==> config.mk <==
export PLATFORM = asap7
export DESIGN_NAME = accum_mult_mod_ram_loader_flat
export DESIGN_NICKNAME = d
export VERILOG_FILES = /design/src/rtl/accum_mult_mod_pkg.sv /design/src/rtl/accum_mult_mod_ram_loader_if.sv /design/src/rtl/accum_mult_mod_ram_loader.sv /design/src/flat_wrapper.sv
export SDC_FILE = /design/constraint.sdc
export NUM_CORES = 1
export LEC_CHECK = 0
export BUFFER_PORTS_ARGS = -buffer_cell BUFx2_ASAP7_75t_R
export CAP_MARGIN = 0
export CORE_UTILIZATION = 51
export CORNER = TC
export CTS_CLUSTER_SIZE = 10
export DETAILED_ROUTE_END_ITERATION = 6
export GPL_ROUTABILITY_DRIVEN = 0
export GPL_TIMING_DRIVEN = 0
export PLACE_DENSITY = 0.77
export SYNTH_ARGS = -nofsm -noshare
export SYNTH_HDL_FRONTEND = slang
export SYNTH_SLANG_ARGS = --single-unit
export TNS_END_PERCENT = 20
==> constraint.sdc <==
# times in ps, capacitances in fF
create_clock -name i_clk -period 500 [get_ports i_clk]
set_input_delay 125 -clock i_clk [delete_from_list [all_inputs] [get_ports i_clk]]
set_output_delay 125 -clock i_clk [all_outputs]
set_load 1 [all_outputs]
==> src/rtl/accum_mult_mod_pkg.sv <==
// Shared types and default sizing for the accum_mult_mod reduction-RAM loader.
package accum_mult_mod_pkg;

   localparam int RAM_A_W_DEF  = 8;
   localparam int RAM_D_W_DEF  = 32;
   localparam int NUM_RAMS_DEF = 12;
   localparam int DEPTH_DEF    = 2 ** RAM_A_W_DEF;

   typedef enum logic [1:0] {
      ST_IDLE,
      ST_SEL,
      ST_WRITE,
      ST_DONE
   } ldr_state_e;

   // Sub-phases of WRITE: accept source words, pad after early i_last,
   // let the final strobe drain, then hold one idle cycle before the next select.
   typedef enum logic [1:0] {
      PH_XFER,
      PH_PAD,
      PH_FLUSH,
      PH_GAP
   } ldr_phase_e;

   function automatic int depth_of(input int aw);
      return 2 ** aw;
   endfunction

endpackage

==> src/rtl/accum_mult_mod_ram_loader_if.sv <==
// Source stream (val/rdy/dat/last) and reduction-RAM load bus (ram_d/we/se).
interface accum_mult_mod_ram_loader_if #(
   parameter int RAM_D_W = 32
);
   logic               val;
   logic               rdy;
   logic [RAM_D_W-1:0] dat;
   logic               last;
   logic [RAM_D_W-1:0] ram_d;
   logic               ram_we;
   logic               ram_se;

   // master: the loader itself
   modport master (
      input  val, dat, last,
      output rdy, ram_d, ram_we, ram_se
   );

   // slave: host/DMA source plus multiplier-side receiver
   modport slave (
      output val, dat, last,
      input  rdy, ram_d, ram_we, ram_se
   );
endinterface

==> src/rtl/accum_mult_mod_ram_loader.sv <==
// Frames a val/rdy stream of reduction-table words into NUM_RAMS tables of
// 2**RAM_A_W words on the ram_d/ram_we/ram_se bus toward the multiplier.
//
// state    | meaning
// ---------+-------------------------------------------------------------
// ST_IDLE  | waiting for i_start, o_rdy low
// ST_SEL   | o_ram_se pulse, receiver moves to next RAM at address 0
// ST_WRITE | accept/pad words, then drain and one idle cycle
// ST_DONE  | o_done pulse, o_busy drops next cycle
module accum_mult_mod_ram_loader
   import accum_mult_mod_pkg::*;
#(
   parameter int RAM_A_W  = RAM_A_W_DEF,
   parameter int RAM_D_W  = RAM_D_W_DEF,
   parameter int NUM_RAMS = NUM_RAMS_DEF
) (
   input  logic i_clk,
   input  logic i_rst,
   input  logic i_start,
   output logic o_busy,
   output logic o_done,
   output logic o_err,
   accum_mult_mod_ram_loader_if.master bus
);

   localparam int                  TCNT_W    = $clog2(NUM_RAMS + 1);
   localparam logic [TCNT_W-1:0]   TCNT_LAST = TCNT_W'(NUM_RAMS - 1);
   localparam logic [RAM_A_W-1:0]  WCNT_LAST = RAM_A_W'(depth_of(RAM_A_W) - 1);

   ldr_state_e          r_state;
   ldr_phase_e          r_phase;
   logic [RAM_A_W-1:0]  r_wcnt;
   logic [TCNT_W-1:0]   r_tcnt;
   logic                r_rdy;
   logic [RAM_D_W-1:0]  r_ram_d;
   logic                r_ram_we;
   logic                r_ram_se;
   logic                r_busy;
   logic                r_done;
   logic                r_err;

   always_ff @(posedge i_clk or negedge i_rst) begin
      if (!i_rst) begin
         r_state  <= ST_IDLE;
         r_phase  <= PH_XFER;
         r_wcnt   <= '0;
         r_tcnt   <= '0;
         r_rdy    <= 1'b0;
         r_ram_d  <= '0;
         r_ram_we <= 1'b0;
         r_ram_se <= 1'b0;
         r_busy   <= 1'b0;
         r_done   <= 1'b0;
         r_err    <= 1'b0;
      end else begin
         r_ram_se <= 1'b0;
         r_done   <= 1'b0;
         case (r_state)
            ST_IDLE: begin
               r_ram_we <= 1'b0;
               r_rdy    <= 1'b0;
               if (i_start) begin
                  r_state  <= ST_SEL;
                  r_err    <= 1'b0;
                  r_tcnt   <= '0;
                  r_busy   <= 1'b1;
                  r_ram_se <= 1'b1;
               end
            end
            ST_SEL: begin
               r_wcnt  <= '0;
               r_rdy   <= 1'b1;
               r_phase <= PH_XFER;
               r_state <= ST_WRITE;
            end
            ST_WRITE: begin
               case (r_phase)
                  PH_XFER: begin
                     if (bus.val && r_rdy) begin
                        r_ram_we <= 1'b1;
                        r_ram_d  <= bus.dat;
                        r_wcnt   <= r_wcnt + RAM_A_W'(1);
                        if (r_wcnt == WCNT_LAST) begin
                           r_rdy   <= 1'b0;
                           r_phase <= PH_FLUSH;
                           if (!bus.last) r_err <= 1'b1;
                        end else if (bus.last) begin
                           r_rdy   <= 1'b0;
                           r_phase <= PH_PAD;
                           r_err   <= 1'b1;
                        end
                     end else begin
                        r_ram_we <= 1'b0;
                     end
                  end
                  PH_PAD: begin
                     // zero fill keeps the receiver address aligned to DEPTH
                     r_ram_we <= 1'b1;
                     r_ram_d  <= '0;
                     r_wcnt   <= r_wcnt + RAM_A_W'(1);
                     if (r_wcnt == WCNT_LAST) r_phase <= PH_FLUSH;
                  end
                  PH_FLUSH: begin
                     r_ram_we <= 1'b0;
                     r_phase  <= PH_GAP;
                  end
                  default: begin
                     r_tcnt <= r_tcnt + TCNT_W'(1);
                     if (r_tcnt == TCNT_LAST) begin
                        r_state <= ST_DONE;
                        r_done  <= 1'b1;
                     end else begin
                        r_state  <= ST_SEL;
                        r_ram_se <= 1'b1;
                     end
                  end
               endcase
            end
            default: begin
               r_busy  <= 1'b0;
               r_state <= ST_IDLE;
            end
         endcase
      end
   end

   assign bus.rdy    = r_rdy;
   assign bus.ram_d  = r_ram_d;
   assign bus.ram_we = r_ram_we;
   assign bus.ram_se = r_ram_se;
   assign o_busy     = r_busy;
   assign o_done     = r_done;
   assign o_err      = r_err;

endmodule

==> src/flat_wrapper.sv <==
// flat-port wrapper written by rule: the top's interface ports become plain ports
module accum_mult_mod_ram_loader_flat import accum_mult_mod_pkg::*;
#(
   parameter int RAM_A_W  = RAM_A_W_DEF,
   parameter int RAM_D_W  = RAM_D_W_DEF,
   parameter int NUM_RAMS = NUM_RAMS_DEF
)
  (i_clk, i_rst, i_start, o_busy, o_done, o_err, bus_val, bus_dat, bus_last, bus_rdy, bus_ram_d, bus_ram_we, bus_ram_se);
  accum_mult_mod_ram_loader_if #(.RAM_D_W(RAM_D_W)) bus_i ();
  input  logic i_clk;
  input  logic i_rst;
  input  logic i_start;
  output logic o_busy;
  output logic o_done;
  output logic o_err;
  input wire logic [$bits(bus_i.val)-1:0] bus_val;
  input wire logic [$bits(bus_i.dat)-1:0] bus_dat;
  input wire logic [$bits(bus_i.last)-1:0] bus_last;
  output wire logic [$bits(bus_i.rdy)-1:0] bus_rdy;
  output wire logic [$bits(bus_i.ram_d)-1:0] bus_ram_d;
  output wire logic [$bits(bus_i.ram_we)-1:0] bus_ram_we;
  output wire logic [$bits(bus_i.ram_se)-1:0] bus_ram_se;
  assign bus_i.val = bus_val;
  assign bus_i.dat = bus_dat;
  assign bus_i.last = bus_last;
  assign bus_rdy = bus_i.rdy;
  assign bus_ram_d = bus_i.ram_d;
  assign bus_ram_we = bus_i.ram_we;
  assign bus_ram_se = bus_i.ram_se;
  accum_mult_mod_ram_loader #(.RAM_A_W(RAM_A_W), .RAM_D_W(RAM_D_W), .NUM_RAMS(NUM_RAMS)) u_core (.i_clk(i_clk), .i_rst(i_rst), .i_start(i_start), .o_busy(o_busy), .o_done(o_done), .o_err(o_err), .bus(bus_i));
endmodule
== Yosys cells after proc, flatten, opt, wreduce, memory -nomap -nowiden ==
Cells that the tools add are included.

* Logic and storage cells: 92
* Register bits: 54
* Output and inout port bits: 38

* Add/sub/neg operators: 2
* Reduce and logical (&&, ||, !) cells: 18
* Equal/unequal tests: 18
* Bitwise logic cells: 1
* Muxes and demuxes: 42

{| class="wikitable"
|+ Operator list
! kind !! count
|-
| 32-bit case mux with 2 select lines || 1
|-
| 32-bit 2-to-1 mux || 1
|-
| 8-bit case mux with 2 select lines || 2
|-
| 1-bit 2-to-1 mux || 18
|-
| 2-bit 2-to-1 mux || 7
|-
| 2-bit case mux with 3 select lines || 2
|-
| 3-bit by 2-bit != test with 1-bit output, second input constant || 3
|-
| 3-bit AND reduction || 3
|-
| 8-bit by 1-bit adder with 8-bit output, second input constant || 1
|-
| 8-bit == test, second input constant || 1
|-
| 4-bit 2-to-1 mux || 2
|-
| 8-bit 2-to-1 mux || 1
|-
| 1-bit case mux with 2 select lines || 4
|-
| 4-bit case mux with 2 select lines || 1
|-
| 2-bit by 1-bit != test with 1-bit output, second input constant || 3
|-
| 1-bit case mux with 3 select lines || 2
|-
| 2-bit AND reduction || 3
|-
| 6-bit AND reduction || 1
|-
| 2-bit nonzero test || 3
|-
| 5-bit AND reduction || 1
|-
| 4-bit by 1-bit adder with 4-bit output, second input constant || 1
|-
| 2-bit by 1-bit == test with 1-bit output, second input constant || 2
|-
| 2-bit == test, second input constant || 2
|-
| 4-bit == test, second input constant || 1
|-
| other kinds (13) || 15
|}

== Depth between registers and ports, before layout ==
Gate-level depths: netlist of run 1.

* Depth after elaboration: 5
* Mapped depth: 7
* Depth with buffers taken out: 4

== Least setup slack after synthesis of run 1 ==
OpenSTA, ideal clock, no wires.

* Path kind: input port to flip-flop
* From: in bus_val
* To: reg u_core.r_ram_d[5] (netlist: u_core.bus.ram_d[5])
* Setup slack: 230.4 ps
* Stages: 5
* Arrival time: 250.8 ps
* Library setup time: 18.8 ps
* Path through: AO21x1 BUFx6f BUFx3 AND5x1 AO21x2

* Cells in the longest elaborated chain, start to end: 3

{| class="wikitable"
|+ RTL lines
! what !! line !! source
|-
| from (decl) || flat_wrapper.sv:16 || <nowiki>input wire logic [$bits(bus_i.val)-1:0] bus_val;</nowiki>
|-
| 1-bit logical AND || accum_mult_mod_ram_loader.sv:79 || <nowiki>if (bus.val && r_rdy) begin</nowiki>
|-
| 2-bit by 1-bit != test with 1-bit output (no line) || - ||
|-
| 3-bit AND reduction (no line) || - ||
|-
| to (signal assigned) || accum_mult_mod_ram_loader.sv:81 || <nowiki>r_ram_d <= bus.dat;</nowiki>
|-
| to (decl) || accum_mult_mod_ram_loader.sv:35 || <nowiki>logic [RAM_D_W-1:0] r_ram_d;</nowiki>
|}

Every way passes these cells.
A chain may end at the register's enable or synchronous reset.

== Worst setup path after layout of run 1 ==
* From: reg u_core.r_rdy (netlist: u_core.bus.rdy)
* To: out bus_rdy

{| class="wikitable"
|+ RTL lines
! what !! line !! source
|-
| from (decl) || accum_mult_mod_ram_loader.sv:34 || <nowiki>logic r_rdy;</nowiki>
|-
| from (signal assigned) || accum_mult_mod_ram_loader.sv:48 || <nowiki>r_rdy <= 1'b0;</nowiki>
|-
| from (signal assigned) || accum_mult_mod_ram_loader.sv:61 || <nowiki>r_rdy <= 1'b0;</nowiki>
|-
| from (signal assigned) || accum_mult_mod_ram_loader.sv:72 || <nowiki>r_rdy <= 1'b1;</nowiki>
|-
| to (decl) || flat_wrapper.sv:19 || <nowiki>output wire logic [$bits(bus_i.rdy)-1:0] bus_rdy;</nowiki>
|}

No word-level cell between the ends.

==> results.json, run 1 <==
{
  "outcome": "completed",
  "start_util": 0.526,
  "yosysMostFrequentCell": "DFFASRHQNx1",
  "clkSinkCount": 54,
  "rows": 32,
  "yosys_warnings": 1,
  "syn_area_per_cell_sq_um": 0.146,
  "cp-end-kind": "primary output",
  "core_sq_um": 75.6,
  "crit_type": "reg2out",
  "cp.arrival_ps": 180,
  "drc_errors": 0,
  "clk_path_buf_depth": 2,
  "tns_ps": 0,
  "regArea_sq_um": 20.5,
  "cts_resized": 0,
  "worstMarginPinSlew_ps": 236,
  "wl_m2_um": 291,
  "ios": 75,
  "die_x_um": 10.8,
  "dp_hpwl_um": 606,
  "htreeDepth": 2,
  "synth_top_area_frac": 0.515,
  "grt_usage": 0.0849,
  "synth_common_cells": "DFFASRHQNx1, INVx1, AO21x1",
  "startpoint_type": "flip-flop",
  "worstPathRequired_ps": 375,
  "dp_slack_ps": 193,
  "cap_violations": 0,
  "ff2ff_setup_slack_ps": 240,
  "drive_above_1_share": 0.304,
  "dieArea_sq_um": 117,
  "power_density_nw_per_um2": 5110,
  "ys.flop_type": "DFFASRHQNx1",
  "nFillCells": 426,
  "hold_violations": 0,
  "drt_pass1_iterations": 3,
  "grt_pass1_wl_um": 1270,
  "vdd_drop_max_mv": 1.60,
  "synth_seq_area_share": 0.515,
  "final_nets": 444,
  "finalCritPeriodShare": 0.611,
  "hold_end": "u_core.bus.rdy$_DFFE_PN0P_",
  "setup_violations": 0,
  "numCtsBuffers": 5,
  "wl_per_cell_um": 1.72,
  "grt_remaining_overflow": 0,
  "hp-start": "u_core.bus.rdy$_DFFE_PN0P_",
  "fin_skew_ps": 7.28,
  "yosysTopAreaCell": "DFFASRHQNx1",
  "routed_wl_um": 812,
  "async_reset_ff_frac": 1.00,
  "multi_input_area_sq_um": 14.9,
  "numPortBuffers": 74,
  "drv_slew": 0,
  "syn_area_sq_um": 39.7,
  "reg2reg_from": "u_core.r_phase[0]$_DFFE_PN0P_",
  "ff2ff_path_depth": 7,
  "cts.hold.buffers_added": 0,
  "rr_endpoint": "u_core.bus.ram_d[31]$_DFFE_PN0P_",
  "die_height_um": 10.8,
  "route.antenna.remaining_nets": 0,
  "diodes": 0,
  "route.m4.wl_um": 104,
  "ys_top_cells_by_area": "DFFASRHQNx1, AO21x1, AND5x1",
  "slew_headroom": 0.263,
  "post-cts-setup-buffers": 0,
  "area_delta_synth_final_pct": 26.2,
  "p_leak_nw": 39.2,
  "clock.fmax_mhz": 3270,
  "whs_path_depth": 1,
  "hold_path.class": "reg2reg",
  "rsz0062_at_grt": "no",
  "clockRootBuffer": "BUFx2",
  "grt_max_degree": 55,
  "via_per_inst": 6.60,
  "dr_total_vias": 3117,
  "ys_ff_latch": 54,
  "cts_tree": "done",
  "grt_pass1_vias": 2754,
  "path_clk_slew_ps": 45,
  "finalCriticalPeriod_ps": 305,
  "setup_slack_ps": 195,
  "synth_cell_type_count": 37,
  "drt_iter0_drc": 102,
  "wl_m3_um": 378,
  "path_max_fanout": 5,
  "syn-instance-count": 273,
  "clock_latency_ps": 59
}
## worst max-delay path by stage
stage	startpoint	to	slack [ps]	cells past startpoint
final	u_core.bus.rdy$_DFFE_PN0P_	bus_rdy	195	2
after global placement	bus_val	u_core.bus.ram_d[31]$_DFFE_PN0P_	196	6
after CTS	u_core.bus.rdy$_DFFE_PN0P_	bus_rdy	192	2
after global routing	u_core.bus.rdy$_DFFE_PN0P_	bus_rdy	186	2
after floorplan	bus_val	u_core.bus.ram_d[5]$_DFFE_PN0P_	230	5
after detailed placement	bus_val	u_core.bus.ram_d[31]$_DFFE_PN0P_	193	6
## registers in the layout, summed over array words and instances, names as in the netlist
register           cells
u_core.bus.rdy         1
u_core.bus.ram_se      1
u_core.r_state         2
u_core.o_err           1
u_core.bus.ram_we      1
u_core.r_wcnt          8
u_core.o_busy          1
u_core.r_phase         2
u_core.o_done          1
u_core.bus.ram_d      32
u_core.r_tcnt          4
## per-stage QoR
stage / total power, W / util / hold WS, ps / cells / area (sq um)
6_report: 0.000256 / 0.664 / 59.4 / 472 / 50.2
5_1_grt: 0.000264 / 0.664 / 61.5 / 472 / 50.2
4_1_cts: 0.000257 / 0.664 / 59.4 / 472 / 50.2
3_5_place_dp: 0.000193 / 0.653 / 61.3 / 464 / 49.3
3_3_place_gp: 0.000191 / 0.653 / 60.5 / 464 / 49.3
2_1_floorplan: 0.000175 / - / 58.9 / 326 / 42.1
## placed cells by master, fill, tap and decap left out, types with 3 or more instances in the layout
cell type	n
OA211x2	4
DFFASRHQNx1	54
OAI21x1	4
TIEHIx1	54
INVx1	50
BUFx2	92
OR4x1	3
AO32x1	3
BUFx3	5
AO21x1	44
AND2x2	4
OR3x1	10
AND5x1	33
NOR2x1	5
NAND2x1	4
BUFx6f	4
AND3x1	7
## cell type report
class                           instances  area share
Buffer                                 22      0.0392
Clock buffer                            7      0.0148
Clock inverter                          1     0.00174
Inverter                               53      0.0474
Multi-Input combinational cell        143       0.297
Sequential cell                        54       0.408
Tap cell                               64      0.0372
Tie cell                               54      0.0471
Timing Repair Buffer                   74       0.108
## critical path, stage by stage, from the launching register on
cell and delay [ps]:
DFFASRHQNx1 77, INVx2 22, BUFx2 23
## where the power goes
group | switching, W | internal, W | total [W]
Sequential | 0.0000122 | 0.0000980 | 0.000110
Combinational | 0.0000418 | 0.0000377 | 0.0000795
Clock | 0.0000403 | 0.0000263 | 0.0000667
## cells by family after synthesis
| family | Yosys count | share of synthesized area |
|---|---|---|
| buf+inv | 75 | 0.109 |
| xor+xnor | 1 | 0.00440 |
| simple gates | 76 | 0.200 |
| flops | 54 | 0.515 |
| other cells | 1 | 0.00110 |
| compound gates | 66 | 0.171 |
## layer usage
layer,GRT usage,up-vias,part of all wire
M6,0,0,0
M3,0.166,239,0.47
M5,0.0291,0,0.046
M1,-,1176,-
M7,0,-,0
M2,0.197,1656,0.36
M4,0.0252,46,0.13
No activity file was read; power rests on OpenSTA's default activity.
==> run 2: changes to the inputs <==
- CORE_UTILIZATION: 51 -> 49
- PLACE_DENSITY: 0.77 -> 0.78
- clock period: 500 -> 270 ps (I/O delays scaled with it)
==> run 2 against run 1 <==
Combinational power up 87%. Sequential share of layout area up 0.071 points. Routed wire length up 1.5%. Global-route usage down 0.21 points. Clock skew down 0.90 ps. Design area down 0.17%. Non-clock buffer count unchanged. Total power up 80%. Flip-flop and latch count unchanged. Critical path type is now reg2reg. Largest cell class unchanged. Largest power group unchanged.
==> results.json, run 2 (synthesis results as in run 1) <==
{
  "outcome": "completed",
  "final_common_cell": "BUFx2",
  "ff2ff_setup_slack_ps": 9,
  "p_int_w": 0.000286,
  "drt_pass1_iterations": 4,
  "die_x_um": 11.0,
  "reg2reg_from": "u_core.r_phase[0]$_DFFE_PN0P_",
  "drv_slew": 0,
  "core_sq_um": 79.9,
  "grt_pass1_wl_um": 1340,
  "grt_usage": 0.0828,
  "finalCritPeriodShare": 0.966,
  "worstMarginPinSlew_ps": 243,
  "numCtsBuffers": 5,
  "comb_power_share": 0.322,
  "crit_end": "u_core.bus.ram_d[17]$_DFFE_PN0P_",
  "p_switching_w": 0.000176,
  "cts_resized": 0,
  "clockRootBuffer": "BUFx2",
  "start_util": 0.498,
  "grt_remaining_overflow": 0,
  "largest_reg_flops": 32,
  "rows": 33,
  "finalCriticalPeriod_ps": 261,
  "setup_slack_ps": 9.24,
  "vdd_drop_max_mv": 2.78,
  "crit_start": "u_core.r_phase[0]$_DFFE_PN0P_",
  "area_delta_synth_final_pct": 26.0,
  "ff2ff_path_depth": 7,
  "grt_max_degree": 55,
  "path_max_fanout": 10,
  "via_per_inst": 6.61,
  "cp-end-kind": "flip-flop",
  "p_clk_frac": 0.236,
  "most-common-layout-cells": "BUFx2, DFFASRHQNx1, TIEHIx1, INVx1, AO21x1",
  "dp_slack_ps": 16.3,
  "htreeDepth": 2,
  "tns_ps": 0,
  "ios": 75,
  "grt_pass1_vias": 2948,
  "drc_errors": 0,
  "dr_total_vias": 3135,
  "rsz0062_at_grt": "no",
  "setup_violations": 0,
  "cap_violations": 0,
  "crit_type": "reg2reg",
  "cp.arrival_ps": 302,
  "p_leak_nw": 38.9,
  "dp_hpwl_um": 621,
  "drive_above_1_share": 0.304,
  "diodes": 0,
  "routed_wl_um": 824,
  "p_sw_frac": 0.381,
  "numPortBuffers": 74,
  "clk_path_buf_depth": 2,
  "worstPathRequired_ps": 311,
  "drt_iter0_drc": 123,
  "clock.fmax_mhz": 3830,
  "post_dp_cell_area_sq_um": 49.4,
  "clock_latency_ps": 58,
  "rr_endpoint": "u_core.bus.ram_d[17]$_DFFE_PN0P_",
  "cts_tree": "done",
  "fin_skew_ps": 6.38,
  "hold_slack_ps": 28.1,
  "wl_per_cell_um": 1.74,
  "path_clk_slew_ps": 47,
  "slew_headroom": 0.242,
  "final_nets": 444,
  "cts.hold.buffers_added": 0,
  "post-cts-setup-buffers": 0,
  "die_height_um": 11.0,
  "power_density_nw_per_um2": 9230,
  "hold_violations": 0,
  "hold_path.class": "in2reg",
  "route.antenna.remaining_nets": 0,
  "stdcell_area_sq_um": 50.1,
  "startpoint_type": "flip-flop",
  "dieArea_sq_um": 121,
  "clkSinkCount": 54,
  "p_seq_frac": 0.441
}
run 2: how the worst min path moves through the flow:
stage	slack, ps	endpoint	start	cells after the start
after CTS	26	u_core.bus.ram_se$_DFF_PN0_	i_start	2
final	28	u_core.bus.ram_se$_DFF_PN0_	i_start	2
after global placement	61	u_core.bus.rdy$_DFFE_PN0P_	u_core.bus.rdy$_DFFE_PN0P_	1
after global routing	24	u_core.bus.ram_se$_DFF_PN0_	i_start	2
after floorplan	46	u_core.bus.ram_d[0]$_DFFE_PN0P_	i_rst	0
after detailed placement	63	u_core.bus.rdy$_DFFE_PN0P_	u_core.bus.rdy$_DFFE_PN0P_	1
run 2: cell type report:
cell class	instances	area, sq um
fillers	480	29.8
flip-flops and latches	54	20.5
multi-input cells	143	14.9
repair buffers	74	5.39
inverters	53	2.38
tie cells	54	2.36
plain buffers	22	1.97
well taps	66	1.92
clock buffers	6	0.539
clock inverters	2	0.146
run 2: power by group through the flow:
stage,clock network (W),logic [W],registers (W)
2_1_floorplan,0,0.000116,0.000207
3_3_place_gp,0,0.000145,0.000209
3_5_place_dp,0,0.000148,0.000210
4_1_cts,0.000111,0.000148,0.000204
5_1_grt,0.000118,0.000156,0.000206
6_report,0.000109,0.000149,0.000204
run 2: through the flow:
step	utilization	std cells	total power [W]
floorplan	-	326	0.000324
global placement	0.618	466	0.000355
detailed placement	0.618	466	0.000358
CTS	0.627	474	0.000463
global route	0.627	474	0.000480
finish	0.627	474	0.000462
run 2: metal layers:
metal  track usage  up-vias  wire (um)  part of all wire
M1               -     1176          -                 -
M2           0.189     1699        299              0.36
M3           0.166      215        394              0.48
M4          0.0254       45         95              0.12
M5          0.0254        0         35             0.042
M6               0        0          0                 0
M7               0        -          0                 0
run 2: worst max-delay path, stage by stage, from the launching register on:
cell,delay (ps)
DFFASRHQNx1,69
BUFx6f,27
INVx3,13
AO21x1,22
BUFx6f,23
BUFx3,27
AND5x1,43
AO21x1,18
==> run 3: changes to the inputs <==
- CORE_ASPECT_RATIO: unset -> 0.6
==> run 3 against run 2 <==
Critical endpoint is now u_core.bus.ram_d[9]$_DFFE_PN0P_. Utilization increased by 0.96 points. Sequential share of layout area increased by 0.35 points. Total power rose by 0.98%. Largest power group unchanged. Die area grew 0.98%. First-iteration DRC count shrank 52%. Setup slack better by 1.6 ps. Critical path depth unchanged. Flip-flop and latch count did not move. Sequential power hardly changed.
==> results.json, run 3 (synthesis results as in run 1) <==
{
  "outcome": "completed",
  "fin_skew_ps": 3.65,
  "startpoint_type": "flip-flop",
  "path_max_fanout": 10,
  "diodes": 0,
  "crit_type": "reg2reg",
  "area_delta_synth_final_pct": 24.9,
  "clk_path_buf_depth": 2,
  "drc_errors": 0,
  "cap_violations": 0,
  "rsz0062_at_grt": "no",
  "ios": 75,
  "finalCriticalPeriod_ps": 259,
  "cp.arrival_ps": 301,
  "setup_violations": 0,
  "post-route-util": 0.636,
  "cts_tree": "done",
  "path_cells": "BUFx6f > INVx3 > AO21x1 > BUFx6f > BUFx3 > AND5x1 > AO21x1",
  "grt_pass1_vias": 3034,
  "path_clk_slew_ps": 28,
  "cts.hold.buffers_added": 0,
  "route.antenna.remaining_nets": 0,
  "final_nets": 444,
  "numCtsBuffers": 5,
  "clock_latency_ps": 59,
  "routed_wl_um": 857,
  "drive_above_1_share": 0.304,
  "slowest_stage": "DFFASRHQNx1",
  "crit_path_max_incr_delay_ps": 64,
  "clockRootBuffer": "BUFx4",
  "dieArea_sq_um": 122,
  "hold_path.class": "in2reg",
  "finalPower_w": 0.000467,
  "dp_hpwl_um": 644,
  "drt_pass1_iterations": 2,
  "slew_headroom": 0.246,
  "die_height_um": 8.98,
  "rows": 25,
  "start_util": 0.510,
  "largest_reg_flops": 32,
  "htreeDepth": 2,
  "worstMarginPinSlew_ps": 241,
  "cp-end-kind": "flip-flop",
  "final_common_cell": "BUFx2",
  "clkSinkCount": 54,
  "numPortBuffers": 74,
  "clock.fmax_mhz": 3860,
  "die_x_um": 13.6,
  "worstPathRequired_ps": 312,
  "grt_pass1_wl_um": 1380,
  "finalCritPeriodShare": 0.960,
  "cts_resized": 0,
  "dr_total_vias": 3187,
  "hold_slack_ps": 33.7,
  "drt_iter0_drc": 59,
  "grt_usage": 0.0899,
  "post-cts-setup-buffers": 0,
  "grt_max_degree": 55,
  "path_buf_inv": 4,
  "hold_violations": 0,
  "tns_ps": 0,
  "p_leak_nw": 39.0,
  "vdd_drop_max_mv": 3.01,
  "wl_per_cell_um": 1.87,
  "grt_remaining_overflow": 0,
  "power_density_nw_per_um2": 9400,
  "via_per_inst": 6.96,
  "path_delay_family": "buffers and inverters",
  "core_sq_um": 78.0,
  "most-common-layout-cells": "BUFx2, DFFASRHQNx1, TIEHIx1, INVx1, AO21x1",
  "drv_slew": 0
}
-- run 3: changes by cell type in the layout (fill, tap and decap cells not counted), sizes merged --
cell / delta
INV: -1
BUF: +1
-- run 3: where the power goes --
part           internal, W  switching [W]  total [W]  leakage, nW
clock network    0.0000426      0.0000712   0.000114        0.810
logic            0.0000698      0.0000777   0.000147         30.1
registers         0.000183      0.0000227   0.000205         8.10
total             0.000295       0.000172   0.000467         39.0
-- run 3: path summary, 6_finish.rpt --
path,endpoint,cells after the start,slack [ps],startpoint
max in group asynchronous,u_core.bus.ram_d[3]$_DFFE_PN0P_,1,169,i_rst
min reg2reg,u_core.bus.rdy$_DFFE_PN0P_,1,60,u_core.bus.rdy$_DFFE_PN0P_
max,u_core.bus.ram_d[9]$_DFFE_PN0P_,7,11,u_core.r_phase[0]$_DFFE_PN0P_
min in group asynchronous,u_core.r_tcnt[2]$_DFFE_PN0P_,1,51,i_rst
min,u_core.bus.ram_se$_DFF_PN0_,2,34,i_start
max reg2reg,u_core.bus.ram_d[9]$_DFFE_PN0P_,7,11,u_core.r_phase[0]$_DFFE_PN0P_
-- run 3: per-layer routing --
metal | vias up | track usage | routed length [um]
M1 | 1175 | - | -
M2 | 1699 | 0.214 | 328
M3 | 254 | 0.154 | 359
M4 | 59 | 0.0470 | 122
M5 | 0 | 0.0322 | 46
M6 | 0 | 0 | 0
M7 | - | 0 | 0
-- run 3: metrics by stage --
step	std cells	cell area (sq um)	setup slack, ps
3_3_place_gp	450	48.9	17.6
4_1_cts	458	49.6	12.9
6_report	458	49.6	10.9
5_1_grt	458	49.6	4.56
2_1_floorplan	326	42.1	26.0
3_5_place_dp	450	48.9	13.8
-- run 3: cell type report --
type / instances / area, sq um
fill: 418 / 28.4
sequential: 54 / 20.5
multi-input combinational: 143 / 14.9
timing repair buffer: 74 / 5.39
inverter: 53 / 2.38
tie: 54 / 2.36
buffer: 22 / 1.97
tap: 50 / 1.46
clock buffer: 7 / 0.656
clock inverter: 1 / 0.0729
